--- src/rtl/writefifo.sv ---
// Gen2 Write payload deserializer. Checks the format, CRC flag and handle, then pushes the
// unmasked data word into the tag data FIFO as two bytes, high byte first.
module writefifo (
    input  logic        readbitclk,
    input  logic        reset,
    input  logic        bitin,
    input  logic        bitvalid,
    input  logic        packetend,
    input  logic        crc_ok,
    input  logic [15:0] handle,
    input  logic [15:0] covercode,
    input  logic        fifo_full,
    output logic [7:0]  fifo_dataout,
    output logic        fifo_push,
    output logic        fifo_start,
    output logic [1:0]  membank,
    output logic [7:0]  wordptr,
    output logic        writedone,
    output logic [1:0]  writeerr
);

    typedef enum logic [3:0] {
        StMb, StWp, StData, StRn, StCrc, StPushHi, StPushLo, StDone, StErr
    } state_e;

    localparam logic [1:0] ErrFormat = 2'b01;
    localparam logic [1:0] ErrCrc    = 2'b10;
    localparam logic [1:0] ErrHandle = 2'b11;

    state_e      state;
    logic [5:0]  bitcnt;
    logic [15:0] data_sr;
    logic [15:0] rn_sr;
    logic [15:0] unmasked;
    logic [5:0]  field_end;
    logic        last_bit;
    logic [5:0]  next_cnt;
    logic [5:0]  crc_seen;

    assign unmasked = data_sr ^ covercode;
    // CRC bits including one arriving in the same cycle as packetend
    assign crc_seen = bitcnt + {5'd0, bitvalid};
    assign last_bit = (bitcnt == field_end);
    assign next_cnt = last_bit ? 6'd0 : bitcnt + 6'd1;

    always_comb begin
        field_end = 6'd15;
        case (state)
            StMb:    field_end = 6'd1;
            StWp:    field_end = 6'd7;
            default: field_end = 6'd15;
        endcase
    end

    always_ff @(posedge readbitclk or posedge reset) begin
        if (reset) begin
            state        <= StMb;
            bitcnt       <= 6'd0;
            data_sr      <= 16'd0;
            rn_sr        <= 16'd0;
            membank      <= 2'd0;
            wordptr      <= 8'd0;
            fifo_dataout <= 8'd0;
            fifo_push    <= 1'b0;
            fifo_start   <= 1'b0;
            writedone    <= 1'b0;
            writeerr     <= 2'd0;
        end else begin
            fifo_push  <= 1'b0;
            fifo_start <= 1'b0;
            unique case (state)
                StMb: begin
                    if (bitvalid) membank <= {membank[0], bitin};
                    if (packetend) begin
                        state    <= StErr;
                        writeerr <= ErrFormat;
                    end else if (bitvalid) begin
                        bitcnt <= next_cnt;
                        if (last_bit) state <= StWp;
                    end
                end
                StWp: begin
                    if (bitvalid) wordptr <= {wordptr[6:0], bitin};
                    // Leading 1 would mean a multi-block EBV, which is not supported
                    if ((bitvalid && bitcnt == 6'd0 && bitin) || packetend) begin
                        state    <= StErr;
                        writeerr <= ErrFormat;
                    end else if (bitvalid) begin
                        bitcnt <= next_cnt;
                        if (last_bit) state <= StData;
                    end
                end
                StData: begin
                    if (bitvalid) data_sr <= {data_sr[14:0], bitin};
                    if (packetend) begin
                        state    <= StErr;
                        writeerr <= ErrFormat;
                    end else if (bitvalid) begin
                        bitcnt <= next_cnt;
                        if (last_bit) state <= StRn;
                    end
                end
                StRn: begin
                    if (bitvalid) rn_sr <= {rn_sr[14:0], bitin};
                    if (packetend) begin
                        state    <= StErr;
                        writeerr <= ErrFormat;
                    end else if (bitvalid) begin
                        bitcnt <= next_cnt;
                        if (last_bit) state <= StCrc;
                    end
                end
                StCrc: begin
                    if ((bitvalid && bitcnt == 6'd16) || (packetend && crc_seen != 6'd16)) begin
                        state    <= StErr;
                        writeerr <= ErrFormat;
                    end else if (packetend && !crc_ok) begin
                        state    <= StErr;
                        writeerr <= ErrCrc;
                    end else if (packetend && rn_sr != handle) begin
                        state    <= StErr;
                        writeerr <= ErrHandle;
                    end else if (packetend) begin
                        state <= StPushHi;
                    end else if (bitvalid) begin
                        bitcnt <= bitcnt + 6'd1;
                    end
                end
                StPushHi: begin
                    if (packetend) begin
                        state    <= StErr;
                        writeerr <= ErrFormat;
                    end else if (!fifo_full) begin
                        fifo_push    <= 1'b1;
                        fifo_start   <= 1'b1;
                        fifo_dataout <= unmasked[15:8];
                        state        <= StPushLo;
                    end
                end
                StPushLo: begin
                    if (packetend) begin
                        state    <= StErr;
                        writeerr <= ErrFormat;
                    end else if (!fifo_full) begin
                        fifo_push    <= 1'b1;
                        fifo_dataout <= unmasked[7:0];
                        writedone    <= 1'b1;
                        state        <= StDone;
                    end
                end
                StDone, StErr: begin
                end
                default: state <= StErr;
            endcase
        end
    end

endmodule

--- config.mk ---
export PLATFORM = ihp-sg13g2
export DESIGN_NAME = writefifo
export DESIGN_NICKNAME = d
export VERILOG_FILES = /design/src/rtl/writefifo.sv
export SDC_FILE = /design/constraint.sdc
export NUM_CORES = 1
export LEC_CHECK = 0
export ABC_AREA = 1
export BUFFER_PORTS_ARGS = -buffer_cell sg13g2_buf_2
export CORE_MARGIN = 20
export CORE_UTILIZATION = 50
export CTS_BUF_LIST = sg13g2_buf_8
export DETAILED_ROUTE_END_ITERATION = 7
export PLACE_DENSITY = 0.75
export REMOVE_ABC_BUFFERS = 1
export SYNTH_ARGS = -nofsm -noshare
export SYNTH_HDL_FRONTEND = slang
export SYNTH_SLANG_ARGS = --single-unit
--- constraint.sdc ---
create_clock -name readbitclk -period 2.45 [get_ports readbitclk]
set_input_delay 0.735 -clock readbitclk [delete_from_list [all_inputs] [get_ports readbitclk]]
set_output_delay 0.735 -clock readbitclk [all_outputs]
set_load 0.05 [all_outputs]
==> metrics.txt, run 1 <==
Metal4 wire length=219 µm; Final Max Tran Viols=0; postcts setup bufs=0; antenna cell count=0; first-pass GRT wire length=between 15000 and 20000 µm; Hold Vio Cnt, Final=0; largest family of logic cells by synthesized area=simple AND/OR/NAND/NOR gates; share of layout cells above drive strength 1=19.2%; initial antenna violation count=0; RePlAce Congestion=0.496; hold_buf cts=0; Metal3 routed WL=4970 µm; CTS buffer count=17; worst setup margin=744 ps; status=finished with violations; synth-to-layout area growth=18.5%; CTS sink count=65; dpl ws=543 ps; Hold WS=291 ps; Max-Cap Viols=0; Die Y=~150 µm; DR vias=2722; Compound-Gate Fraction of Synth Area=10.4%; Final Skew=3.96 ps; post-synthesis xor/xnor area fraction=under 10%; HP Start=writeerr[1]; min Tclk post-route=1710 ps; H-tree depth=4; wire per inst=roughly 22 µm; mux contribution to synthesized area=1.20%; Setup crit start kind=input port; drt pass-1 iters=4; crit path from=packetend; Initial Util=52.1%; FMAX=586 MHz; number of setup violations in the final report=0; simple-gate share of the synthesized area=between 20% and 30%; CTS tree=done; Post-Syn Area per Cell=15.4 µm²; cell count after synthesis=393; total wire length=10800 µm; #FFs+latches synth=65; n_taps=0; Critical Path End Type=flop; Worst VDD drop=between 0.004 and 0.005 V; Critical Path AT=~1800 ps; part of the Yosys area used for sequential elements=52.5%; Worst Hold Class=flop to flop; r2r worst-path depth=8; Tcrit/Tclk final=69.6%; Core Region=approximately 12000 µm²; failing checks=fanout limit; layout net count=527; most common cell in the netlist=nand2_1; # rows=28; worst-margin pin slew=268 ps; Post-CTS Resized=0; predominant post-synthesis flop cell=dfrbpq_1; CP Class=input port to flop; Yosys top cell area share=around 53%; top cells by area in the synthesized netlist=dfrbpq_1, nand2_1, o21ai_1, nor2_1, xnor2_1; Top Ports=62; LEAKAGE=roughly 0.31 µW; DRT iter0 DRCs=125; Clk Latency, worst-skew pair=220 ps; RSZ-0062 raised after global routing=false; die area=~23000 µm²; vias in the first global route=between 2000 and 3000; maximum fanout along the worst path=8; Metal2 wire length=5660 µm; hold depth=2; synth cell count leaders=nand2_1, dfrbpq_1, nor2_1, o21ai_1, inv_1; Sum Neg Setup Slack=0 ps; Routed Antenna Nets=0; Slew HR=89.3%; Worst-path clk slew=30 ps; power density over the cells=between 300 and 400 nW/µm²; clock root cell=buf_8; largest area contributor in the netlist=dfrbpq_1; Vias/cell=5.43; largest net degree at the start of global routing=17; die width=150 µm; Distinct cells, synth=28; grt ovf=0; GRT Util Overall=under 10%; DP Wirelength=8620 µm; total number of yosys warnings=1; synthesized area=roughly 6100 µm²; CP Data Required Time=2550 ps; DRC errors left=0; pins over their fanout limit=1; Max clock buf depth=2; PortBufs=61; Reg2Reg Launch Point=state[0]; Final Util=~62%
==> power breakdown <==
group	switching (µW)	internal [µW]
clock network	313	522
logic	50.6	37.0
registers	4.06	1390
==> logic make-up (layout without fill, tap and decap cells) <==
family | Yosys count | after routing
compound gates | 69 | 69
xor+xnor | 33 | 33
buf+inv | 59 | 167
flops | 65 | 65
mux | 4 | 4
simple gates | 163 | 163
==> critical path: stages <==
cell and delay, ps:
buf_2 70, inv_1 80, buf_1 180, nor3_1 90
nor3_2 90, nand3_1 210, inv_2 90, nand3_1 140
o21ai_1 70, nor2_1 50
==> layout make-up <==
cell class	instances	area, µm²
Clock buffer	17	401
Clock inverter	15	81.6
Fill cell	643	4450
Inverter	48	272
Multi-Input combinational cell	269	2500
Sequential cell	65	3180
Timing Repair Buffer	87	742
==> path summary, 6_finish.rpt <==
path	to	slack, ps
worst max-delay path	bitcnt[4]	740
worst min-delay path	writeerr[1]	290
worst max register to register	fifo_dataout[6]	1050
worst min register to register	writeerr[1]	290
max in group asynchronous	rn_sr[2]	1130
min in group asynchronous	fifo_dataout[5]	820
==> layout by cell type, fill, tap and decap left out <==
cell type / Yosys / layout
a21oi_1: 21 / 21
a21oi_2: 1 / 1
a22oi_1: 1 / 1
and3_1: 1 / 1
buf_1: 8 / 26
buf_2: 1 / 61
buf_8: 1 / 17
dfrbpq_1: 65 / 65
inv_1: 44 / 59
inv_2: 3 / 3
inv_4: 1 / 1
mux2_1: 4 / 4
nand2_1: 67 / 67
nand2_2: 6 / 6
nand2b_1: 4 / 4
nand3_1: 16 / 16
nand3b_1: 1 / 1
nand4_1: 1 / 1
nor2_1: 51 / 51
nor2_2: 4 / 4
nor2b_1: 3 / 3
nor3_1: 5 / 5
nor3_2: 3 / 3
nor4_1: 1 / 1
o21ai_1: 46 / 46
xnor2_1: 25 / 25
xor2_1: 8 / 8
==> per-stage QoR <==
| step | total power, µW | instance area (µm²) | cells |
|---|---|---|---|
| floorplan | 1450 | 5960 | 382 |
| global placement | 1490 | 6700 | 469 |
| detailed placement | 1490 | 6700 | 469 |
| CTS | 2330 | 7180 | 501 |
| global route | 2380 | 7180 | 501 |
| finish | 2320 | 7180 | 501 |
==> sequential cells by signal, indices dropped and copies added, names as in the netlist, 2 cells and up <==
register      cells
wordptr           8
bitcnt            6
rn_sr            16
data_sr          16
membank           2
fifo_dataout      8
state             4
writeerr          2
==> layer usage <==
metal | vias to the layer above | part of all wire [%] | GRT usage [%]
Metal1 | 1504 | - | -
Metal2 | 1172 | 52 | 16.5
Metal3 | 46 | 46 | 11.4
Metal4 | 0 | 2.0 | 0
Metal5 | - | 0 | 0
Power figures use the tool's default switching activity.
==> run 2, diff against run 1 <==
- PLACE_DENSITY: 0.75 -> 0.78
- clock period: 2.45 -> 1.5 ns (I/O delays scaled with it)
==> run 2 against run 1 <==
The flow still finishes with violations (fanout limit). Flip-flop and latch count unchanged. Critical path depth down 2. Die area unchanged. Sequential share of layout area down 0.29 points. Clock skew about the same. Wire length down 0.64%. Largest power group unchanged.
==> metrics.txt, run 2 (synthesized netlist as in run 1, its figures left out) <==
Final Skew=3.75 ps (was 3.96 ps); CTS tree=done (unchanged); Setup crit start kind=flop (was input port); total wire length=10800 µm (about the same); worst-margin pin slew=223 ps (was 268 ps); Seq pwr share=60.1% (was 60.2%); sink of the worst hold path=rn_sr[13] (was writeerr[1]); initial antenna violation count=0 (unchanged); RePlAce Congestion=0.494 (was 0.496); DP Wirelength=8650 µm (was 8620 µm); n_taps=0 (unchanged); FMAX=767 MHz; DRC errors left=0 (unchanged); Top Ports=62 (unchanged); drt pass-1 iters=5 (was 4); clock root cell=buf_8 (unchanged); Tcrit/Tclk final=86.9%; die area=22500 µm² (unchanged); PortBufs=61 (unchanged); vias in the first global route=2829 (was 2876); HP Start=rn_sr[13] (was writeerr[1]); sw power=600 µW (was 368 µW); Initial Util=52.1% (unchanged); min Tclk post-route=1300 ps; Die Y=150 µm (unchanged); Worst VDD drop=0.00686 V (was 0.00423 V); CTS sink count=65 (unchanged); Fillers=624 (was 643); CTS buffer count=17 (unchanged); Metal2 wire length=5670 µm (was 5660 µm); most frequent cells in the layout=nand2_1, dfrbpq_1, buf_2 (unchanged); hold depth=2 (unchanged); Core Region=11600 µm² (unchanged); Metal3 routed WL=4780 µm (was 4970 µm); Clk Latency, worst-skew pair=230 ps (was 220 ps); Critical Path End Type=flop (unchanged); Slew HR=91.1% (was 89.3%); Internal Power=3180 µW (was 1950 µW); failing checks=fanout limit (unchanged); wire per inst=21.3 µm (was 21.7 µm); Final Max Tran Viols=0 (unchanged); status=finished with violations (unchanged); H-tree depth=4 (unchanged); Final Util=62.1% (was 61.7%); switching share of power=15.9% (about the same); die width=150 µm (unchanged); Metal4 wire length=327 µm (was 219 µm); hold_buf cts=0 (unchanged); Critical Path AT=1400 ps (was 1810 ps); clock power share=36.1% (about the same); Worst-path clk slew=30 ps (about the same); DR vias=2798 (was 2722); Logic pwr share=3.8% (about the same); non-filler instance count after layout=507 (was 501); DRT iter0 DRCs=133 (was 125); Vias/cell=5.52 (was 5.43); maximum fanout along the worst path=8 (unchanged); Max clock buf depth=2 (unchanged); pins over their fanout limit=1 (unchanged); RSZ-0062 raised after global routing=false (unchanged); flop2flop setup slack=200 ps (was 1050 ps); largest net degree at the start of global routing=17 (unchanged); synth-to-layout area growth=19.2% (was 18.5%); antenna cell count=0 (unchanged); postcts setup bufs=0 (unchanged); GRT Util Overall=6.93% (was 6.82%); Worst Hold Class=flop to flop (unchanged); Hold Vio Cnt, Final=0 (unchanged); r2r worst-path depth=8 (unchanged); first-pass GRT wire length=17300 µm (about the same); reg-to-reg endpoint=fifo_dataout[7] (was fifo_dataout[6]); CP Data Required Time=1600 ps (was 2550 ps); largest registers=data_sr x16, rn_sr x16 (unchanged); Routed Antenna Nets=0 (unchanged); grt ovf=0 (unchanged); CP Class=flop to flop (was input port to flop); share of layout cells above drive strength 1=19.3% (was 19.2%); LEAKAGE=0.314 µW (was 0.315 µW); number of setup violations in the final report=0 (unchanged); # rows=28 (unchanged); Post-CTS Resized=0 (unchanged); Inst Count DP=475 (was 469); Max-Cap Viols=0 (unchanged); layout net count=533 (was 527); Reg2Reg Launch Point=state[0] (unchanged); commonest non-fill, non-tap cell in the layout=nand2_1 (unchanged); power density over the cells=523 nW/µm² (was 323 nW/µm²)
==> run 2: cell types whose count changed in the layout (fill, tap and decap cells not counted), sizes merged <==
cell,before,now
buf,104,110
==> run 2: worst max-delay path, cell delays in order (launching register included) <==
cell	delay, ps
dfrbpq_1	270
inv_1	70
nor2_2	100
nand2_1	130
nor3_1	190
nand2b_1	130
buf_1	170
o21ai_1	80
o21ai_1	40
==> run 2: routing by layer <==
metal	share of wire [%]	global-route usage, %
Metal5	0	0
Metal4	3.0	0.145
Metal3	44	10.6
Metal2	53	17.8
==> run 2: layout make-up <==
type                    instances  area, µm²  area share [%]
clock buffers                  17        401            5.55
clock inverters                15       81.6            1.13
inverters                      48        272            3.77
multi-input cells             269       2500            34.6
flip-flops and latches         65       3180            44.1
repair buffers                 93        789            10.9
==> run 2: power by group through the flow <==
stage                     clock, µW  sequential, µW  combinational, µW
after global placement            0            2290                142
after CTS                      1390            2280                145
final                          1370            2280                143
after floorplan                   0            2320               57.1
after global routing           1470            2280                157
after detailed placement          0            2300                145
==> run 2: worst max path at each step <==
stage | startpoint | slack, ps | end
2_1_floorplan | reset | -300 | bitcnt[0]
5_1_grt | bitcnt[0] | 60 | writeerr[1]
3_5_place_dp | packetend | 70 | bitcnt[5]
4_1_cts | state[0] | 210 | fifo_dataout[7]
6_report | state[0] | 200 | fifo_dataout[7]
3_3_place_gp | bitvalid | 100 | writeerr[1]
==> run 2: metrics by stage <==
step / cell area [µm²] / worst slack [ps] / hold WS, ps / setup TNS (ps) / total power, µW
after global placement: 6750 / 97.4 / 281 / 0 / 2440
after global routing: 7230 / 55.3 / 306 / 0 / 3900
after floorplan: 5960 / -295 / 268 / -19210 / 2370
final: 7230 / 197 / 293 / 0 / 3780
after detailed placement: 6750 / 65.9 / 286 / 0 / 2440
after CTS: 7230 / 211 / 297 / 0 / 3810
==> run 3, diff against run 2 <==
- CORE_UTILIZATION: 50 -> 52
- PLACE_DENSITY: 0.78 -> 0.8
- clock period: 1.5 -> 1.1 ns (I/O delays scaled with it)
==> run 3 against run 2 <==
The flow finishes with violations (fanout limit, setup timing). Clock power increased by 36%. Clock skew hardly changed. Power is 37% higher. Register-to-register slack got worse by 300 ps. Via count rose by 14%.
==> metrics.txt, run 3 (synthesized netlist as in run 1, its figures left out) <==
n_taps=0 (unchanged); worst setup margin=-100 ps (was 197 ps); Worst-path clk slew=30 ps (about the same); sink of the worst hold path=fifo_dataout[7] (was rn_sr[13]); synth-to-layout area growth=35.4% (was 19.2%); Worst Path Buf+Inv=4 (was 2); r2r worst-path depth=11 (was 8); crit-path cells=inv_2, nor2_2, buf_1, nand2_2, nand2_2, nor3_1, inv_1, nand4_1, inv_1, nand2_2, o21ai_1 (was inv_1, nor2_2, nand2_1, nor3_1, nand2b_1, buf_1, o21ai_1, o21ai_1); non-filler instance count after layout=586 (was 507); GRT Util Overall=7.69% (was 6.93%); Max clock buf depth=2 (unchanged); Slew HR=90.4% (was 91.1%); # rows=27 (was 28); die width=148 µm (was 150 µm); Vias/cell=5.46 (was 5.52); Clk Latency, worst-skew pair=220 ps (was 230 ps); Worst Hold Class=flop to flop (unchanged); min Tclk post-route=1200 ps (was 1300 ps); Setup crit start kind=flop (unchanged); failing checks=fanout limit, setup timing (was fanout limit); hold depth=2 (unchanged); design area=8210 µm² (was 7230 µm²); Die Y=148 µm (was 150 µm); DRC errors left=0 (unchanged); layout net count=612 (was 533); H-tree depth=4 (unchanged); largest net degree at the start of global routing=17 (unchanged); Worst VDD drop=0.00718 V (was 0.00686 V); Top Ports=62 (unchanged); Area after DPL=7180 µm² (was 6750 µm²); Tcrit/Tclk final=109% (was 86.9%); RSZ-0062 raised after global routing=true (was false); CTS buffer count=17 (unchanged); Critical Path End Type=flop (unchanged); grt ovf=0 (unchanged); total wire length=12900 µm (was 10800 µm); Initial Util=55.2% (was 52.1%); RePlAce Congestion=0.524 (was 0.494); CTS sink count=65 (unchanged); share of layout cells above drive strength 1=32.9% (was 19.3%); Fillers=478 (was 624); LEAKAGE=0.233 µW (was 0.314 µW); CP most frequent cell=nand2_2 (was o21ai_1); Inst Count DP=526 (was 475); largest registers=data_sr x16, rn_sr x16 (unchanged); die area=21900 µm² (was 22500 µm²); commonest non-fill, non-tap cell in the layout=buf_2 (was nand2_1); DR vias=3201 (was 2798); CP max stage cell=dfrbpq_2 (was dfrbpq_1); CP Data Required Time=1200 ps (was 1600 ps); worst-margin pin slew=242 ps (was 223 ps); reg-to-reg endpoint=writeerr[1] (was fifo_dataout[7]); flop2flop setup slack=-100 ps (was 200 ps); Routed Antenna Nets=0 (unchanged); PortBufs=61 (unchanged); antenna cell count=0 (unchanged); Final Max Tran Viols=0 (unchanged); drt pass-1 iters=4 (was 5); pins over their fanout limit=1 (unchanged); clock root cell=buf_8 (unchanged); CP Class=flop to flop (unchanged); Hold Vio Cnt, Final=0 (unchanged); maximum fanout along the worst path=4 (was 8); CP top delay family=simple AND/OR/NAND/NOR gates (unchanged); number of setup violations in the final report=17 (was 0); Max-Cap Viols=0 (unchanged); wire per inst=22.0 µm (was 21.3 µm); Final Skew=4.10 ps (was 3.75 ps); vias in the first global route=3040 (was 2829); biggest cell delay along the critical path=190 ps (was 270 ps); DRT iter0 DRCs=168 (was 133); HP Start=fifo_dataout[7] (was rn_sr[13]); status=finished with violations (unchanged); Critical Path AT=1300 ps (was 1400 ps); Reg2Reg Launch Point=state[0] (unchanged); FMAX=833 MHz (was 767 MHz); CTS tree=done (unchanged); initial antenna violation count=0 (unchanged); DP Wirelength=9200 µm (was 8650 µm); Core Region=11000 µm² (was 11600 µm²); power density over the cells=633 nW/µm² (was 523 nW/µm²); first-pass GRT wire length=18900 µm (was 17300 µm); Total Power=5200 µW (was 3780 µW); most frequent cells in the layout=buf_2, buf_1, dfrbpq_1 (was nand2_1, dfrbpq_1, buf_2); dpl ws=-229 ps (was 65.9 ps)
run 3: changes by cell type in the layout (fill, tap and decap cells not counted), sizes merged:
cell and change:
buf +79
run 3: layer usage:
metal	track usage (%)	wire (µm)	share of wire, %
Metal2	19.8	7170	56
Metal3	11.9	5300	41
Metal4	0	430	3.3
Metal5	0	3	0.023
run 3: per-stage QoR:
stage / hold slack (ps) / util (%) / TNS (ps)
after floorplan: 268 / - / -44350
after CTS: 290 / 71.3 / -165
after global placement: 278 / 65.3 / -1910
final: 296 / 74.8 / -785
after detailed placement: 277 / 65.4 / -2730
after global routing: 302 / 74.8 / -2350
run 3: tightest hold or removal path, stage by stage (launching register included):
cell and delay, ps:
dfrbpq_1 170, inv_1 30, o21ai_1 50
run 3: repair_timing:
item / in CTS / in global routing
pin swaps: 12 / 30
setup endpoints to repair: 26 / 54
resized for setup: 30 / 54
hold buffers: 0 / 0
setup buffers: 7 / 26
run 3: report_power, final:
part,internal [µW],switching [µW]
clock,1160,704
combinational,96.3,128
sequential,3100,7.77
run 3: worst max path at each step:
stage,start,end,slack [ps],cells past startpoint
6_report,state[0],writeerr[1],-100,11
5_1_grt,state[1],writeerr[1],-190,10
4_1_cts,state[1],bitcnt[5],-40,9
3_5_place_dp,bitin,bitcnt[5],-230,11
3_3_place_gp,handle[1],writeerr[1],-150,11
2_1_floorplan,reset,bitcnt[0],-580,1
run 3: layout make-up:
type / count / area (µm²) / area share, %
timing repair buffer: 172 / 1560 / 19.0
multi-input combinational: 269 / 2670 / 32.6
sequential: 65 / 3200 / 39.0
clock inverter: 15 / 81.6 / 0.994
inverter: 48 / 290 / 3.54
clock buffer: 17 / 401 / 4.88
